===== src/rtl/hazard_stall_ctrl_if.sv =====
// Hazard controller bundle: ID/EX hazard inputs,
// pipe control outputs and performance counters.
interface hazard_stall_ctrl_if #(
  parameter int CNT_W = 16
);
  logic [4:0]       rs1_ID;
  logic [4:0]       rs2_ID;
  logic             rs1_used_ID;
  logic             rs2_used_ID;
  logic [4:0]       rd_EX;
  logic             mem_read_EX;
  logic             pc_select;
  logic             imem_busywait;
  logic             dmem_busywait;
  logic             stall_pc;
  logic             stall_IF_ID;
  logic             bubble_ID_EX;
  logic             flush_IF_ID;
  logic             busywait_pipe;
  logic             mem_timeout;
  logic [CNT_W-1:0] stall_count;
  logic [CNT_W-1:0] flush_count;
  logic [CNT_W-1:0] busy_count;

  modport master (
    input  rs1_ID, rs2_ID, rs1_used_ID, rs2_used_ID,
    input  rd_EX, mem_read_EX, pc_select,
    input  imem_busywait, dmem_busywait,
    output stall_pc, stall_IF_ID, bubble_ID_EX,
    output flush_IF_ID, busywait_pipe, mem_timeout,
    output stall_count, flush_count, busy_count
  );

  modport slave (
    output rs1_ID, rs2_ID, rs1_used_ID, rs2_used_ID,
    output rd_EX, mem_read_EX, pc_select,
    output imem_busywait, dmem_busywait,
    input  stall_pc, stall_IF_ID, bubble_ID_EX,
    input  flush_IF_ID, busywait_pipe, mem_timeout,
    input  stall_count, flush_count, busy_count
  );
endinterface


===== src/rtl/hazard_stall_ctrl.sv =====
// Pipeline hazard controller: load-use stall, branch flush,
// memory freeze, saturating counters and memory watchdog.
module hazard_stall_ctrl #(
  parameter int CNT_W   = 16,
  parameter int TIMEOUT = 255
) (
  input logic                clk,
  input logic                reset,
  hazard_stall_ctrl_if.master hz
);
  typedef enum logic [1:0] {
    S_RUN  = 2'd0,
    S_WAIT = 2'd1,
    S_TMO  = 2'd2
  } state_t;

  localparam logic [CNT_W-1:0] SAT = '1;

  state_t      state_q, state_d;
  logic [15:0] wait_cnt_q, wait_cnt_d;
  logic        tmo_q, tmo_d;
  logic [CNT_W-1:0] stall_cnt_q, stall_cnt_d;
  logic [CNT_W-1:0] flush_cnt_q, flush_cnt_d;
  logic [CNT_W-1:0] busy_cnt_q, busy_cnt_d;

  logic busy;
  logic load_use;
  logic do_stall;
  logic do_flush;

  assign busy = hz.imem_busywait | hz.dmem_busywait;
  assign load_use = hz.mem_read_EX && (hz.rd_EX != 5'd0) &&
    ((hz.rs1_used_ID && hz.rs1_ID == hz.rd_EX) ||
     (hz.rs2_used_ID && hz.rs2_ID == hz.rd_EX));

  // Prioritised pipe controls, forced idle while in reset
  always_comb begin
    hz.stall_pc      = 1'b0;
    hz.stall_IF_ID   = 1'b0;
    hz.bubble_ID_EX  = 1'b0;
    hz.flush_IF_ID   = 1'b0;
    hz.busywait_pipe = 1'b0;
    do_stall         = 1'b0;
    do_flush         = 1'b0;
    if (reset) begin
      priority case (1'b1)
        busy: hz.busywait_pipe = 1'b1;
        hz.pc_select: begin
          hz.flush_IF_ID  = 1'b1;
          hz.bubble_ID_EX = 1'b1;
          do_flush        = 1'b1;
        end
        load_use: begin
          hz.stall_pc     = 1'b1;
          hz.stall_IF_ID  = 1'b1;
          hz.bubble_ID_EX = 1'b1;
          do_stall        = 1'b1;
        end
        default: ;
      endcase
    end
  end

  // Watchdog FSM and saturating counter next values
  always_comb begin
    state_d     = state_q;
    wait_cnt_d  = wait_cnt_q;
    tmo_d       = tmo_q;
    stall_cnt_d = stall_cnt_q;
    flush_cnt_d = flush_cnt_q;
    busy_cnt_d  = busy_cnt_q;
    unique case (state_q)
      S_RUN: begin
        if (busy) begin
          state_d    = S_WAIT;
          wait_cnt_d = 16'd1;
        end
      end
      S_WAIT: begin
        if (busy && wait_cnt_q == 16'(TIMEOUT)) begin
          state_d = S_TMO;
          tmo_d   = 1'b1;
        end else if (busy) begin
          wait_cnt_d = wait_cnt_q + 16'd1;
        end else begin
          state_d    = S_RUN;
          wait_cnt_d = 16'd0;
        end
      end
      S_TMO: begin
        if (!busy) begin
          state_d    = S_RUN;
          wait_cnt_d = 16'd0;
        end
      end
      default: begin
        state_d    = S_RUN;
        wait_cnt_d = 16'd0;
      end
    endcase
    if (do_stall && stall_cnt_q != SAT)
      stall_cnt_d = stall_cnt_q + 1'b1;
    if (do_flush && flush_cnt_q != SAT)
      flush_cnt_d = flush_cnt_q + 1'b1;
    if (busy && busy_cnt_q != SAT)
      busy_cnt_d = busy_cnt_q + 1'b1;
  end

  // State, watchdog and counter registers
  always_ff @(posedge clk or negedge reset) begin
    if (!reset) begin
      state_q     <= S_RUN;
      wait_cnt_q  <= 16'd0;
      tmo_q       <= 1'b0;
      stall_cnt_q <= '0;
      flush_cnt_q <= '0;
      busy_cnt_q  <= '0;
    end else begin
      state_q     <= state_d;
      wait_cnt_q  <= wait_cnt_d;
      tmo_q       <= tmo_d;
      stall_cnt_q <= stall_cnt_d;
      flush_cnt_q <= flush_cnt_d;
      busy_cnt_q  <= busy_cnt_d;
    end
  end

  assign hz.mem_timeout = tmo_q;
  assign hz.stall_count = stall_cnt_q;
  assign hz.flush_count = flush_cnt_q;
  assign hz.busy_count  = busy_cnt_q;
endmodule


===== src/flat_wrapper.sv =====
// flat-port wrapper written by rule: the top's interface ports become plain ports
module hazard_stall_ctrl_flat 
#(
  parameter int CNT_W   = 16,
  parameter int TIMEOUT = 255
)
  (clk, reset, hz_rs1_ID, hz_rs2_ID, hz_rs1_used_ID, hz_rs2_used_ID, hz_rd_EX, hz_mem_read_EX, hz_pc_select, hz_imem_busywait, hz_dmem_busywait, hz_stall_pc, hz_stall_IF_ID, hz_bubble_ID_EX, hz_flush_IF_ID, hz_busywait_pipe, hz_mem_timeout, hz_stall_count, hz_flush_count, hz_busy_count);
  hazard_stall_ctrl_if #(.CNT_W(CNT_W)) hz_i ();
  input logic clk;
  input logic reset;
  input wire logic [$bits(hz_i.rs1_ID)-1:0] hz_rs1_ID;
  input wire logic [$bits(hz_i.rs2_ID)-1:0] hz_rs2_ID;
  input wire logic [$bits(hz_i.rs1_used_ID)-1:0] hz_rs1_used_ID;
  input wire logic [$bits(hz_i.rs2_used_ID)-1:0] hz_rs2_used_ID;
  input wire logic [$bits(hz_i.rd_EX)-1:0] hz_rd_EX;
  input wire logic [$bits(hz_i.mem_read_EX)-1:0] hz_mem_read_EX;
  input wire logic [$bits(hz_i.pc_select)-1:0] hz_pc_select;
  input wire logic [$bits(hz_i.imem_busywait)-1:0] hz_imem_busywait;
  input wire logic [$bits(hz_i.dmem_busywait)-1:0] hz_dmem_busywait;
  output wire logic [$bits(hz_i.stall_pc)-1:0] hz_stall_pc;
  output wire logic [$bits(hz_i.stall_IF_ID)-1:0] hz_stall_IF_ID;
  output wire logic [$bits(hz_i.bubble_ID_EX)-1:0] hz_bubble_ID_EX;
  output wire logic [$bits(hz_i.flush_IF_ID)-1:0] hz_flush_IF_ID;
  output wire logic [$bits(hz_i.busywait_pipe)-1:0] hz_busywait_pipe;
  output wire logic [$bits(hz_i.mem_timeout)-1:0] hz_mem_timeout;
  output wire logic [$bits(hz_i.stall_count)-1:0] hz_stall_count;
  output wire logic [$bits(hz_i.flush_count)-1:0] hz_flush_count;
  output wire logic [$bits(hz_i.busy_count)-1:0] hz_busy_count;
  assign hz_i.rs1_ID = hz_rs1_ID;
  assign hz_i.rs2_ID = hz_rs2_ID;
  assign hz_i.rs1_used_ID = hz_rs1_used_ID;
  assign hz_i.rs2_used_ID = hz_rs2_used_ID;
  assign hz_i.rd_EX = hz_rd_EX;
  assign hz_i.mem_read_EX = hz_mem_read_EX;
  assign hz_i.pc_select = hz_pc_select;
  assign hz_i.imem_busywait = hz_imem_busywait;
  assign hz_i.dmem_busywait = hz_dmem_busywait;
  assign hz_stall_pc = hz_i.stall_pc;
  assign hz_stall_IF_ID = hz_i.stall_IF_ID;
  assign hz_bubble_ID_EX = hz_i.bubble_ID_EX;
  assign hz_flush_IF_ID = hz_i.flush_IF_ID;
  assign hz_busywait_pipe = hz_i.busywait_pipe;
  assign hz_mem_timeout = hz_i.mem_timeout;
  assign hz_stall_count = hz_i.stall_count;
  assign hz_flush_count = hz_i.flush_count;
  assign hz_busy_count = hz_i.busy_count;
  hazard_stall_ctrl #(.CNT_W(CNT_W), .TIMEOUT(TIMEOUT)) u_core (.clk(clk), .reset(reset), .hz(hz_i));
endmodule

===== config.mk =====
export PLATFORM = asap7
export DESIGN_NAME = hazard_stall_ctrl_flat
export DESIGN_NICKNAME = d
export VERILOG_FILES = /design/src/rtl/hazard_stall_ctrl_if.sv /design/src/rtl/hazard_stall_ctrl.sv /design/src/flat_wrapper.sv
export SDC_FILE = /design/constraint.sdc
export NUM_CORES = 1
export LEC_CHECK = 0
export BUFFER_PORTS_ARGS = -buffer_cell BUFx2_ASAP7_75t_R
export CORE_ASPECT_RATIO = 0.5
export CORE_MARGIN = 2
export CORE_UTILIZATION = 57
export CORNER = WC
export DETAILED_ROUTE_END_ITERATION = 10
export PLACE_DENSITY = 0.8
export SLEW_MARGIN = 10
export SYNTH_ARGS = -nofsm -noshare
export SYNTH_HDL_FRONTEND = slang
export SYNTH_SLANG_ARGS = --single-unit

===== constraint.sdc =====
# times in ps, capacitances in fF
create_clock -name clk -period 610 [get_ports clk]
set_input_delay 183 -clock clk [delete_from_list [all_inputs] [get_ports clk]]
set_output_delay 183 -clock clk [all_outputs]
set_load 5 [all_outputs]

## Word-level counts from Yosys, hierarchy flattened

Cells that the tools add are included.

- Reductions and logical operators: 13
- Bitwise operators: 1
- Equal/unequal tests: 11
- $add $sub $neg: 4
- Mux-type cells: 21

Operators by type and width:

| operator | count |
|---|---|
| 16-bit by 1-bit adder with 16-bit output, second input constant | 4 |
| 16-bit two-way mux | 4 |
| 16-bit inequality test, second input constant | 3 |
| 16-bit case mux with 3 select lines | 1 |
| 16-bit by 8-bit equality test with 1-bit output, second input constant | 1 |
| 1-bit two-way mux | 12 |
| 5-bit equality test | 2 |
| 1-bit logical AND | 8 |
| 2-bit two-way mux | 3 |
| 2-bit case mux with 3 select lines | 1 |
| 5-bit nonzero test | 1 |
| 2-bit inequality test, second input constant | 2 |
| 3-bit AND reduction | 1 |
| 2-bit by 1-bit equality test with 1-bit output, second input constant | 1 |
| 2-bit equality test, second input constant | 1 |
| 2-bit logical NOT | 1 |
| 2-bit by 1-bit inequality test with 1-bit output, second input constant | 1 |
| 2-bit AND reduction | 1 |
| 1-bit logical OR | 1 |
| 1-bit bitwise OR | 1 |

- Output and inout port bits: 54
- Flip-flop bits (word level): 67
- Logic and storage cells: 56

## Depth between registers and ports, before layout

Gate-level depths: netlist (run 1).

- Depth in word-level cells: 9
- Depth in mapped cells: 8
- Mapped depth without buffers: 7

## Worst setup path after synthesis (run 1)

Ideal clock, no wire load.

- Path type: input to output
- From: input hz_rs1_ID[4]
- To: output hz_stall_pc
- Data required time: 427.0 ps
- Path slack: 15.3 ps
- Stages: 5
- Data arrival time: 411.7 ps
- Path through: XNOR2x2 -> AND4x1 -> AO32x1 -> AND2x2 -> BUFx2

- Word-level cells in the longest chain between the ends: 8

RTL lines:

| what | line | RTL |
|---|---|---|
| start: declaration | flat_wrapper.sv:11 | `input wire logic [$bits(hz_i.rs1_ID)-1:0] hz_rs1_ID;` |
| 5-bit equality test | hazard_stall_ctrl.sv:33 | `((hz.rs1_used_ID && hz.rs1_ID == hz.rd_EX) \|\|` |
| 1-bit logical AND | hazard_stall_ctrl.sv:33 |  |
| 1-bit logical OR | hazard_stall_ctrl.sv:33 |  |
| 1-bit logical AND | hazard_stall_ctrl.sv:32 | `assign load_use = hz.mem_read_EX && (hz.rd_EX != 5'd0) &&` |
| 1-bit two-way mux (4 in series) | - |  |
| end: declaration | flat_wrapper.sv:20 | `output wire logic [$bits(hz_i.stall_pc)-1:0] hz_stall_pc;` |

No other way between the ends.

## Worst setup path in the final report (run 1)

- From: input hz_rd_EX[2]
- To: output hz_bubble_ID_EX

- Word-level cells in the longest chain between the ends: 8
- Elaborated cells on any way between the ends: 12

RTL lines:

| what | line | RTL |
|---|---|---|
| start: declaration | flat_wrapper.sv:15 | `input wire logic [$bits(hz_i.rd_EX)-1:0] hz_rd_EX;` |
| 5-bit equality test (on tied branches) | hazard_stall_ctrl.sv:33, hazard_stall_ctrl.sv:34 |  |
| 1-bit logical AND (on tied branches) | hazard_stall_ctrl.sv:33, hazard_stall_ctrl.sv:34 |  |
| 1-bit logical OR | hazard_stall_ctrl.sv:33 |  |
| 1-bit logical AND * | hazard_stall_ctrl.sv:32 |  |
| 1-bit two-way mux * (3 in series) | hazard_stall_ctrl.sv:46 | `priority case (1'b1)` |
| 1-bit two-way mux * | hazard_stall_ctrl.sv:45 | `if (reset) begin` |
| end: declaration | flat_wrapper.sv:22 | `output wire logic [$bits(hz_i.bubble_ID_EX)-1:0] hz_bubble_ID_EX;` |

Mark *: on every way between the ends. The rest lies on a longest branch, timed or not.

==> results.py, run 1 <==
metrics = {
    "routing": {
        "first_pass_iters": 3,
        "num_vias": 3866,
        "drtIter0Drc": 79,
        "ant_nets": 0,
        "wire_per_inst_um": 1.78,
        "viasPerCell": 6.57,
        "wl_um": 1050,
        "drc_errors": 0,
    },
    "worst_setup_path": {
        "reg2reg_slack_ps": 85,
        "timing.rr.end": "u_core.wait_cnt_q[3]$_DFFE_PN0P_",
        "cp.arrival_ps": 440,
        "endpoint": "hz_bubble_ID_EX",
        "endpoint_kind": "output pin",
        "rr_worst_depth": 6,
        "crit_path_max_fanout": 3,
        "crit_type": "primary input to output pin",
        "path_cells": "BUFx12f, XNOR2x2, AND4x1, AO32x1, AO21x1, AND3x1, BUFx3",
        "critPathLaunchType": "primary input",
        "crit_cells": 7,
        "critPathTopFamily": "simple AND/OR/NAND/NOR gates",
        "critPathLaunch": "hz_rd_EX[2]",
        "critPathRequiredTime_ps": 427,
        "cp_slowest_stage_delay_ps": 46,
        "reg2reg_from": "u_core.wait_cnt_q[5]$_DFFE_PN0P_",
        "crit_buf_inv": 2,
        "crit_slowest_cell": "AO32x1",
    },
    "pwr": {
        "pwr-share-comb_pct": 34.2,
        "leakage_nw": 737,
        "power_mw": 0.293,
        "p_seq_share_pct": 41.7,
        "swShare_pct": 36.3,
        "p_sw_mw": 0.107,
        "p_int_mw": 0.186,
        "pwr-share-clk_pct": 24.0,
        "ir_worst_vdd_uv": 1630,
        "powerDensity_mw_per_mm2": 4350,
    },
    "global_route": {
        "grt_max_degree": 54,
        "grt_pass1_wl_um": 1720,
        "use_m4_pct": 3.71,
        "gr-usage-m2_pct": 13.7,
        "grt.total_usage_pct": 6.65,
        "grt.busiest_layer": "M2",
        "grt_pass1_vias": 3535,
        "grtUsagem3_pct": 12.8,
        "overflow": 0,
    },
    "die": {
        "die-area_um2": 195,
        "core-area_um2": 92.9,
        "start_util_pct": 58.6,
        "die_x_um": 17.8,
        "pin_count": 77,
        "num_rows": 25,
        "die-height_um": 10.9,
    },
    "placed_design": {
        "dp_slack_ps": -31.9,
        "io_buffers": 76,
        "place_hpwl_um": 814,
        "gp_congestion": 0.569,
    },
    "cells_and_area": {
        "finalNetCount": 556,
        "n_antenna_cell": 0,
        "finalCoreUtilization_pct": 72.6,
        "drive_above_1_share_pct": 33.8,
        "area_delta_synth_final_pct": 23.9,
    },
    "cts": {
        "numCtsBuffers": 9,
        "clkLatencyLatePin_ps": 90,
        "clockBufferDepth": 2,
        "clock-sinks": 67,
        "post-cts-setup-buffers": 0,
        "clkTransAtPathRegs_ps": 32,
        "cts_root_buffer": "BUFx4",
        "cts_tree": "done",
        "cts_htree_levels": 3,
    },
    "timing": {
        "drv_slew": 0,
        "finalHoldViolations": 0,
        "relSlewSlack_pct": 41.2,
        "finalCritPeriodShare_pct": 102,
        "setup_viol": 3,
        "max_freq_ghz": 1.60,
        "worst_slew_pin_slew_ps": 188,
        "rsz0062_at_grt": "true",
        "setup_slack_ps": -13.4,
        "period_needed_ps": 623,
        "skew_ps": 5.75,
    },
    "synthesis": {
        "synth_top_area_share_pct": 46.6,
        "synth_common_cells": "DFFASRHQNx1 (67), INVx1 (65), OR3x1 (36), XNOR2x2 (31), OAI21x1 (26)",
        "synthTopCellsByArea": "DFFASRHQNx1 (47%), XNOR2x2 (9.1%), OR3x1 (5.8%), OAI21x1 (5.6%), INVx1 (5.2%)",
        "avgSynthCellArea_um2": 0.145,
        "synthesis.area_um2": 54.5,
        "ys_async_sr_fraction_pct": 100,
        "synth_area_leader_cell": "DFFASRHQNx1",
        "yosysWarnings": 1,
        "ys_types": 27,
        "yosysSeqAreaShare_pct": 46.6,
        "yosysMostFrequentCell": "DFFASRHQNx1",
        "ys.flop_type": "DFFASRHQNx1",
        "synth_seq_cells": 67,
        "synth_cells": 376,
    },
    "min_path": {
        "hold-path-cell-count": 1,
        "min_path_type": "flip-flop to flip-flop",
    },
    "outcome": {
        "violations": "setup timing",
        "status": "complete, but fails checks",
    },
    "flow_run": {
        "drv_cap": 0,
    },
}
==> registers in the layout, indices dropped and copies added, names as in the netlist <==
signal	flops
u_core.hz.stall_count	16
u_core.state_q	2
u_core.hz.busy_count	16
u_core.wait_cnt_q	16
u_core.hz.mem_timeout	1
u_core.hz.flush_count	16
==> layer usage <==
metal	routed length [um]	part of all wire, %
M2	377	36
M4	123	12
M5	46	4.4
M7	0	0
M6	0	0
M3	501	48
==> placed cells by master (no fill, tap or decap), types with 9 or more instances in the layout <==
master / instances
OR3x1: 36
AO21x1: 14
OAI21x1: 26
AOI21x1: 10
AND2x2: 12
AND3x1: 10
OA21x2: 15
DFFASRHQNx1: 67
NOR2x1: 15
INVx1: 65
BUFx4: 9
OR2x2: 12
TIEHIx1: 67
AND4x1: 9
OR4x1: 14
XNOR2x2: 31
BUFx2: 74
==> stage by stage <==
step | instances | setup TNS, ps | hold slack, ps | cell area (um^2)
after global placement | 572 | -90.3 | 83.5 | 64.4
after floorplan | 442 | 0 | 77.6 | 57.4
after detailed placement | 572 | -93.4 | 84.8 | 64.4
after global routing | 588 | -38.7 | 88.4 | 67.5
final | 588 | -19.0 | 84.2 | 67.5
after CTS | 588 | -29.9 | 84.6 | 67.0
==> power groups by stage <==
stage          Clock (mW)  Sequential [mW]  Combinational, mW
6_report           0.0705            0.122              0.101
5_1_grt            0.0745            0.124              0.106
4_1_cts            0.0707            0.122              0.101
3_5_place_dp            0            0.124             0.0992
3_3_place_gp            0            0.124             0.0981
2_1_floorplan           0            0.122             0.0772
==> timing repair <==
item | CTS | global route
pin swaps | 12 | 8
hold buffers | 0 | 0
endpoints found under the setup margin | 3 | 3
gates resized for setup | 36 | 9
==> layout make-up <==
cell class | count | area [um^2]
inverter | 66 | 2.93
clock buffer | 15 | 1.59
tap | 50 | 1.46
tie | 67 | 2.93
clock inverter | 1 | 0.0729
multi-input combinational | 231 | 25.0
sequential | 67 | 25.4
fill | 487 | 25.4
timing repair buffer | 91 | 8.08
==> cells by family after synthesis <==
family	Yosys count	share of synthesized area, %
compound gates	71	14.2
xor+xnor	37	11.1
buf+inv	77	7.44
flops	67	46.6
other cells	1	0.0803
simple gates	123	20.7
==> worst min path at each step <==
stage / from / endpoint / slack (ps)
4_1_cts: u_core.hz.mem_timeout$_DFFE_PN0P_ / u_core.hz.mem_timeout$_DFFE_PN0P_ / 85
5_1_grt: u_core.hz.mem_timeout$_DFFE_PN0P_ / u_core.hz.mem_timeout$_DFFE_PN0P_ / 88
3_3_place_gp: u_core.hz.mem_timeout$_DFFE_PN0P_ / u_core.hz.mem_timeout$_DFFE_PN0P_ / 84
6_report: u_core.hz.mem_timeout$_DFFE_PN0P_ / u_core.hz.mem_timeout$_DFFE_PN0P_ / 84
2_1_floorplan: u_core.hz.mem_timeout$_DFFE_PN0P_ / u_core.hz.mem_timeout$_DFFE_PN0P_ / 78
3_5_place_dp: u_core.hz.mem_timeout$_DFFE_PN0P_ / u_core.hz.mem_timeout$_DFFE_PN0P_ / 85
Note: power is estimated with default switching activity, not from simulation.
==> run 2: changes to the inputs <==
Settings changed: BUFFER_PORTS_ARGS -buffer_cell BUFx2_ASAP7_75t_R to not set, CORE_UTILIZATION 57 to 60, DONT_BUFFER_PORTS set to 1, PLACE_DENSITY 0.8 to 0.76, RECOVER_POWER set to 25.
==> run 2 against run 1 <==
  * The flow now finishes without violations
  * Design area fell by 12%
  * Power shrank 6.3%
  * Largest power group unchanged
  * Sequential power hardly changed
  * Global-route usage increased by 0.29 points
  * Critical endpoint unchanged
  * Clock skew up 0.80 ps
  * Sequential cell count unchanged
  * Wire length shrank 0.76%
  * Maximum frequency increased by 5.0%
  * Register-to-register slack about the same
  * Setup slack better by 30 ps
  * First-iteration DRC count is 3.8% higher
  * Die area fell by 3.5%
  * Largest cell class unchanged
==> results.py, run 2 (synthesis gave the netlist of run 1 again) <==
metrics = {
    "cells_and_area": {
        "drive_above_1_share_pct": 21.1,
        "n_antenna_cell": 0,
        "finalCoreUtilization_pct": 68.8,
        "multi_input_area_um2": 25.0,
        "num-fill-cells": 456,
        "layout_common_cells": "DFFASRHQNx1 (67), TIEHIx1 (67), INVx1 (65)",
        "finalNetCount": 471,
        "regArea_um2": 25.4,
        "area_delta_synth_final_pct": 9.63,
    },
    "placed_design": {
        "gp_congestion": 0.593,
        "place_hpwl_um": 803,
        "io_buffers": 0,
    },
    "timing": {
        "finalHoldViolations": 0,
        "fin_tns_setup_ps": 0,
        "whs_ps": 58.0,
        "finalCritPeriodShare_pct": 97.3,
        "drv_slew": 0,
        "max_freq_ghz": 1.68,
        "setup_viol": 0,
        "worst_slew_pin_slew_ps": 183,
        "period_needed_ps": 594,
        "rsz0062_at_grt": "false",
        "relSlewSlack_pct": 42.7,
        "skew_ps": 6.55,
    },
    "cts": {
        "cts-resized-gates": 0,
        "post-cts-setup-buffers": 0,
        "cts_root_buffer": "BUFx4",
        "ctsHoldBuffers": 0,
        "cts_htree_levels": 3,
        "clkLatencyLatePin_ps": 90,
        "clockBufferDepth": 2,
        "cts_tree": "done",
        "clock-sinks": 67,
        "clkTransAtPathRegs_ps": 32,
        "numCtsBuffers": 9,
    },
    "routing": {
        "drtIter0Drc": 82,
        "wire_per_inst_um": 2.09,
        "drc_errors": 0,
        "first_pass_iters": 3,
        "ant_nets": 0,
        "wl_um": 1040,
        "viasPerCell": 7.23,
        "num_vias": 3609,
    },
    "die": {
        "die-height_um": 10.7,
        "core-area_um2": 86.8,
        "num_rows": 24,
        "pin_count": 77,
        "die-area_um2": 188,
        "start_util_pct": 62.8,
        "die_x_um": 17.5,
    },
    "global_route": {
        "grt.total_usage_pct": 6.94,
        "grt_max_degree": 72,
        "overflow": 0,
        "grt_pass1_wl_um": 1660,
        "grt_pass1_vias": 3337,
    },
    "worst_setup_path": {
        "critPathLaunchType": "primary input",
        "crit_type": "primary input to output pin",
        "path_cells": "XNOR2x2, AND4x1, AO32x1, AO21x1, AND3x1",
        "cp_slowest_stage_delay_ps": 68,
        "crit_path_max_fanout": 2,
        "crit_buf_inv": 0,
        "endpoint_kind": "output pin",
        "crit_slowest_cell": "AND3x1",
        "critPathTopFamily": "simple AND/OR/NAND/NOR gates",
        "cp.arrival_ps": 411,
        "critPathRequiredTime_ps": 427,
    },
    "flow_run": {
        "drv_cap": 0,
    },
    "min_path": {
        "min_path_type": "primary input to async pin",
    },
    "outcome": {
        "status": "finished clean",
    },
    "pwr": {
        "leakage_nw": 576,
        "power_mw": 0.275,
        "ir_worst_vdd_uv": 1670,
        "powerDensity_mw_per_mm2": 4610,
    },
}
==> run 2: final timing paths <==
check | start | end | slack [ps] | cells past startpoint
max reg2reg | u_core.hz.flush_count[1]$_DFFE_PN0P_ | u_core.hz.flush_count[11]$_DFFE_PN0P_ | 86 | 6
max in group asynchronous | reset | u_core.wait_cnt_q[0]$_DFFE_PN0P_ | 501 | 0
min reg2reg | u_core.hz.mem_timeout$_DFFE_PN0P_ | u_core.hz.mem_timeout$_DFFE_PN0P_ | 80 | 1
max | hz_rs1_ID[4] | hz_bubble_ID_EX | 16 | 5
min in group clk | u_core.hz.mem_timeout$_DFFE_PN0P_ | u_core.hz.mem_timeout$_DFFE_PN0P_ | 80 | 1
min | reset | u_core.wait_cnt_q[13]$_DFFE_PN0P_ | 58 | 0
==> run 2: cell type report <==
class,instances,area share [%]
Inverter,66,4.91
Clock inverter,1,0.146
Multi-Input combinational cell,231,41.8
Tap cell,48,2.34
Sequential cell,67,42.5
Timing Repair Buffer,6,0.757
Clock buffer,13,2.59
Tie cell,67,4.91
==> run 2: through the flow <==
stage / instance area, um^2 / instances / setup WS [ps]
after global placement: 58.1 / 485 / 16.5
after CTS: 59.7 / 499 / 14.7
after floorplan: 57.4 / 442 / 15.3
after detailed placement: 58.1 / 485 / 15.7
after global routing: 59.7 / 499 / 9.94
final: 59.7 / 499 / 16.4
==> run 2: per-layer routing <==
metal	vias up	global-route usage (%)	wire (um)	part of all wire, %
M7	-	0	0	0
M6	0	0	0	0
M5	0	2.27	52	5.0
M4	60	5.58	162	16
M3	243	13.2	487	47
M2	2001	13.1	338	32
M1	1305	-	-	-
==> run 2: report_power, final <==
group / switching [mW] / internal [mW] / leakage (nW)
clock: 0.0338 / 0.0365 / 28.1
combinational: 0.0481 / 0.0341 / 388
sequential: 0.0186 / 0.103 / 160
total: 0.100 / 0.174 / 576
==> run 3: changes to the inputs <==
Settings changed: CELL_PAD_IN_SITES_DETAIL_PLACEMENT set to 2, CELL_PAD_IN_SITES_GLOBAL_PLACEMENT set to 2, CORE_UTILIZATION 60 to 42, PLACE_DENSITY 0.76 to 0.79.
==> run 3 against run 2 <==
  * Register-to-register slack about the same
  * Critical endpoint unchanged
  * Worst hold slack lost 0.61 ps
  * Power shrank 2.3%
  * Critical path depth unchanged
  * Clock power shrank 10%
==> results.py, run 3 (synthesis gave the netlist of run 1 again) <==
metrics = {
    "outcome": {
        "status": "finished clean",
    },
    "die": {
        "num_rows": 29,
        "die-height_um": 12.1,
        "core-area_um2": 126,
        "die_x_um": 20.1,
        "pin_count": 77,
        "die-area_um2": 242,
        "start_util_pct": 43.4,
    },
    "cts": {
        "cts_root_buffer": "BUFx4",
        "cts-resized-gates": 0,
        "clockBufferDepth": 2,
        "post-cts-setup-buffers": 0,
        "clkLatencyLatePin_ps": 91,
        "ctsHoldBuffers": 0,
        "clkTransAtPathRegs_ps": 32,
        "clock-sinks": 67,
        "numCtsBuffers": 9,
        "cts_htree_levels": 3,
        "cts_tree": "done",
    },
    "timing": {
        "worst_slew_pin_slew_ps": 182,
        "skew_ps": 6.82,
        "finalHoldViolations": 0,
        "rsz0062_at_grt": "false",
        "period_needed_ps": 599,
        "relSlewSlack_pct": 43.2,
        "fin_tns_setup_ps": 0,
        "finalCritPeriodShare_pct": 98.2,
        "max_freq_ghz": 1.67,
        "drv_slew": 0,
        "setup_viol": 0,
    },
    "pwr": {
        "powerDensity_mw_per_mm2": 4480,
        "pwr-share-comb_pct": 31.0,
        "pwr-share-clk_pct": 23.4,
        "swShare_pct": 37.9,
        "p_sw_mw": 0.102,
        "leakage_nw": 574,
        "p_seq_share_pct": 45.6,
        "ir_worst_vdd_uv": 1260,
        "p_int_mw": 0.166,
        "power_mw": 0.269,
    },
    "routing": {
        "wl_m3_um": 554,
        "first_pass_iters": 4,
        "dr_wl_m4_um": 162,
        "m2_length_um": 425,
        "num_vias": 3583,
        "viasPerCell": 7.00,
        "wire_per_inst_um": 2.30,
        "drc_errors": 0,
        "ant_nets": 0,
        "dr.max_layer_used": "M5",
        "wl_um": 1180,
        "drtIter0Drc": 73,
    },
    "worst_setup_path": {
        "crit_slowest_cell": "AND3x1",
        "cp_slowest_stage_delay_ps": 71,
        "crit_buf_inv": 0,
        "crit_path_max_fanout": 3,
        "path_cells": "XNOR2x2, AND4x1, AO32x1, AO21x1, AND3x1",
        "cp.arrival_ps": 416,
        "critPathTopFamily": "simple AND/OR/NAND/NOR gates",
        "crit_type": "primary input to output pin",
        "critPathLaunchType": "primary input",
        "critPathRequiredTime_ps": 427,
        "endpoint_kind": "output pin",
    },
    "global_route": {
        "overflow": 0,
        "grt.total_usage_pct": 5.93,
        "grt_pass1_wl_um": 1870,
        "grt_pass1_vias": 3597,
        "grt_max_degree": 72,
    },
    "placed_design": {
        "io_buffers": 0,
        "place_hpwl_um": 927,
        "gp_congestion": 0.560,
    },
    "cells_and_area": {
        "layout_common_cells": "DFFASRHQNx1 (67), TIEHIx1 (67), INVx1 (65)",
        "area_delta_synth_final_pct": 10.1,
        "drive_above_1_share_pct": 21.6,
        "finalNetCount": 474,
        "n_antenna_cell": 0,
    },
    "min_path": {
        "min_path_type": "primary input to async pin",
    },
    "flow_run": {
        "drv_cap": 0,
    },
}
-- run 3: cell types whose count changed in the layout (fill, tap and decap cells not counted) --
cell / change
BUFx2: +4
BUFx10: -1
BUFx8: -1
INVx3: +1
-- run 3: worst register-to-register path, stage by stage (launching register included) --
cell	delay, ps
DFFASRHQNx1	121
OR5x1	81
OR5x1	83
OAI21x1	66
OR3x1	61
OR3x1	44
XNOR2x1	36
-- run 3: area by class of cell --
class                           instances  area (um^2)
Tap cell                               58         1.69
Inverter                               66         2.93
Clock inverter                          2        0.160
Sequential cell                        67         25.4
Tie cell                               67         2.93
Multi-Input combinational cell        231         25.0
Timing Repair Buffer                    9        0.671
Fill cell                             813         65.6
Clock buffer                           12         1.24
-- run 3: final timing paths --
kind,start,endpoint,slack [ps],cells after the start
max,hz_rs1_ID[4],hz_bubble_ID_EX,11,5
max reg2reg,u_core.hz.flush_count[1]$_DFFE_PN0P_,u_core.hz.flush_count[11]$_DFFE_PN0P_,86,6
min reg2reg,u_core.hz.mem_timeout$_DFFE_PN0P_,u_core.hz.mem_timeout$_DFFE_PN0P_,81,1
max in group asynchronous,reset,u_core.wait_cnt_q[4]$_DFFE_PN0P_,498,0
min in group clk,u_core.hz.mem_timeout$_DFFE_PN0P_,u_core.hz.mem_timeout$_DFFE_PN0P_,81,1
min,reset,u_core.wait_cnt_q[12]$_DFFE_PN0P_,57,0
-- run 3: stage by stage --
stage	setup slack (ps)	utilization [%]	instances	hold WS, ps	area [um^2]
floorplan	15.3	-	442	77.6	57.4
global placement	14.3	46.7	498	82.1	58.6
detailed placement	12.5	46.7	498	82.8	58.6
CTS	12.0	47.8	512	56.7	60.0
global route	4.19	47.8	512	49.6	60.0
finish	10.9	47.8	512	57.4	60.0
-- run 3: power groups by stage --
stage	Clock [mW]	Sequential [mW]	Combinational, mW
floorplan	0	0.122	0.0772
global route	0.0682	0.124	0.0872
detailed placement	0	0.125	0.0841
finish	0.0630	0.123	0.0833
CTS	0.0644	0.123	0.0843
global placement	0	0.124	0.0827
-- run 3: routing by layer --
metal,vias up,global-route usage (%)
M7,-,0
M6,0,0
M5,0,1.54
M4,55,4.67
M3,181,11.5
M2,2036,11.4
M1,1311,-
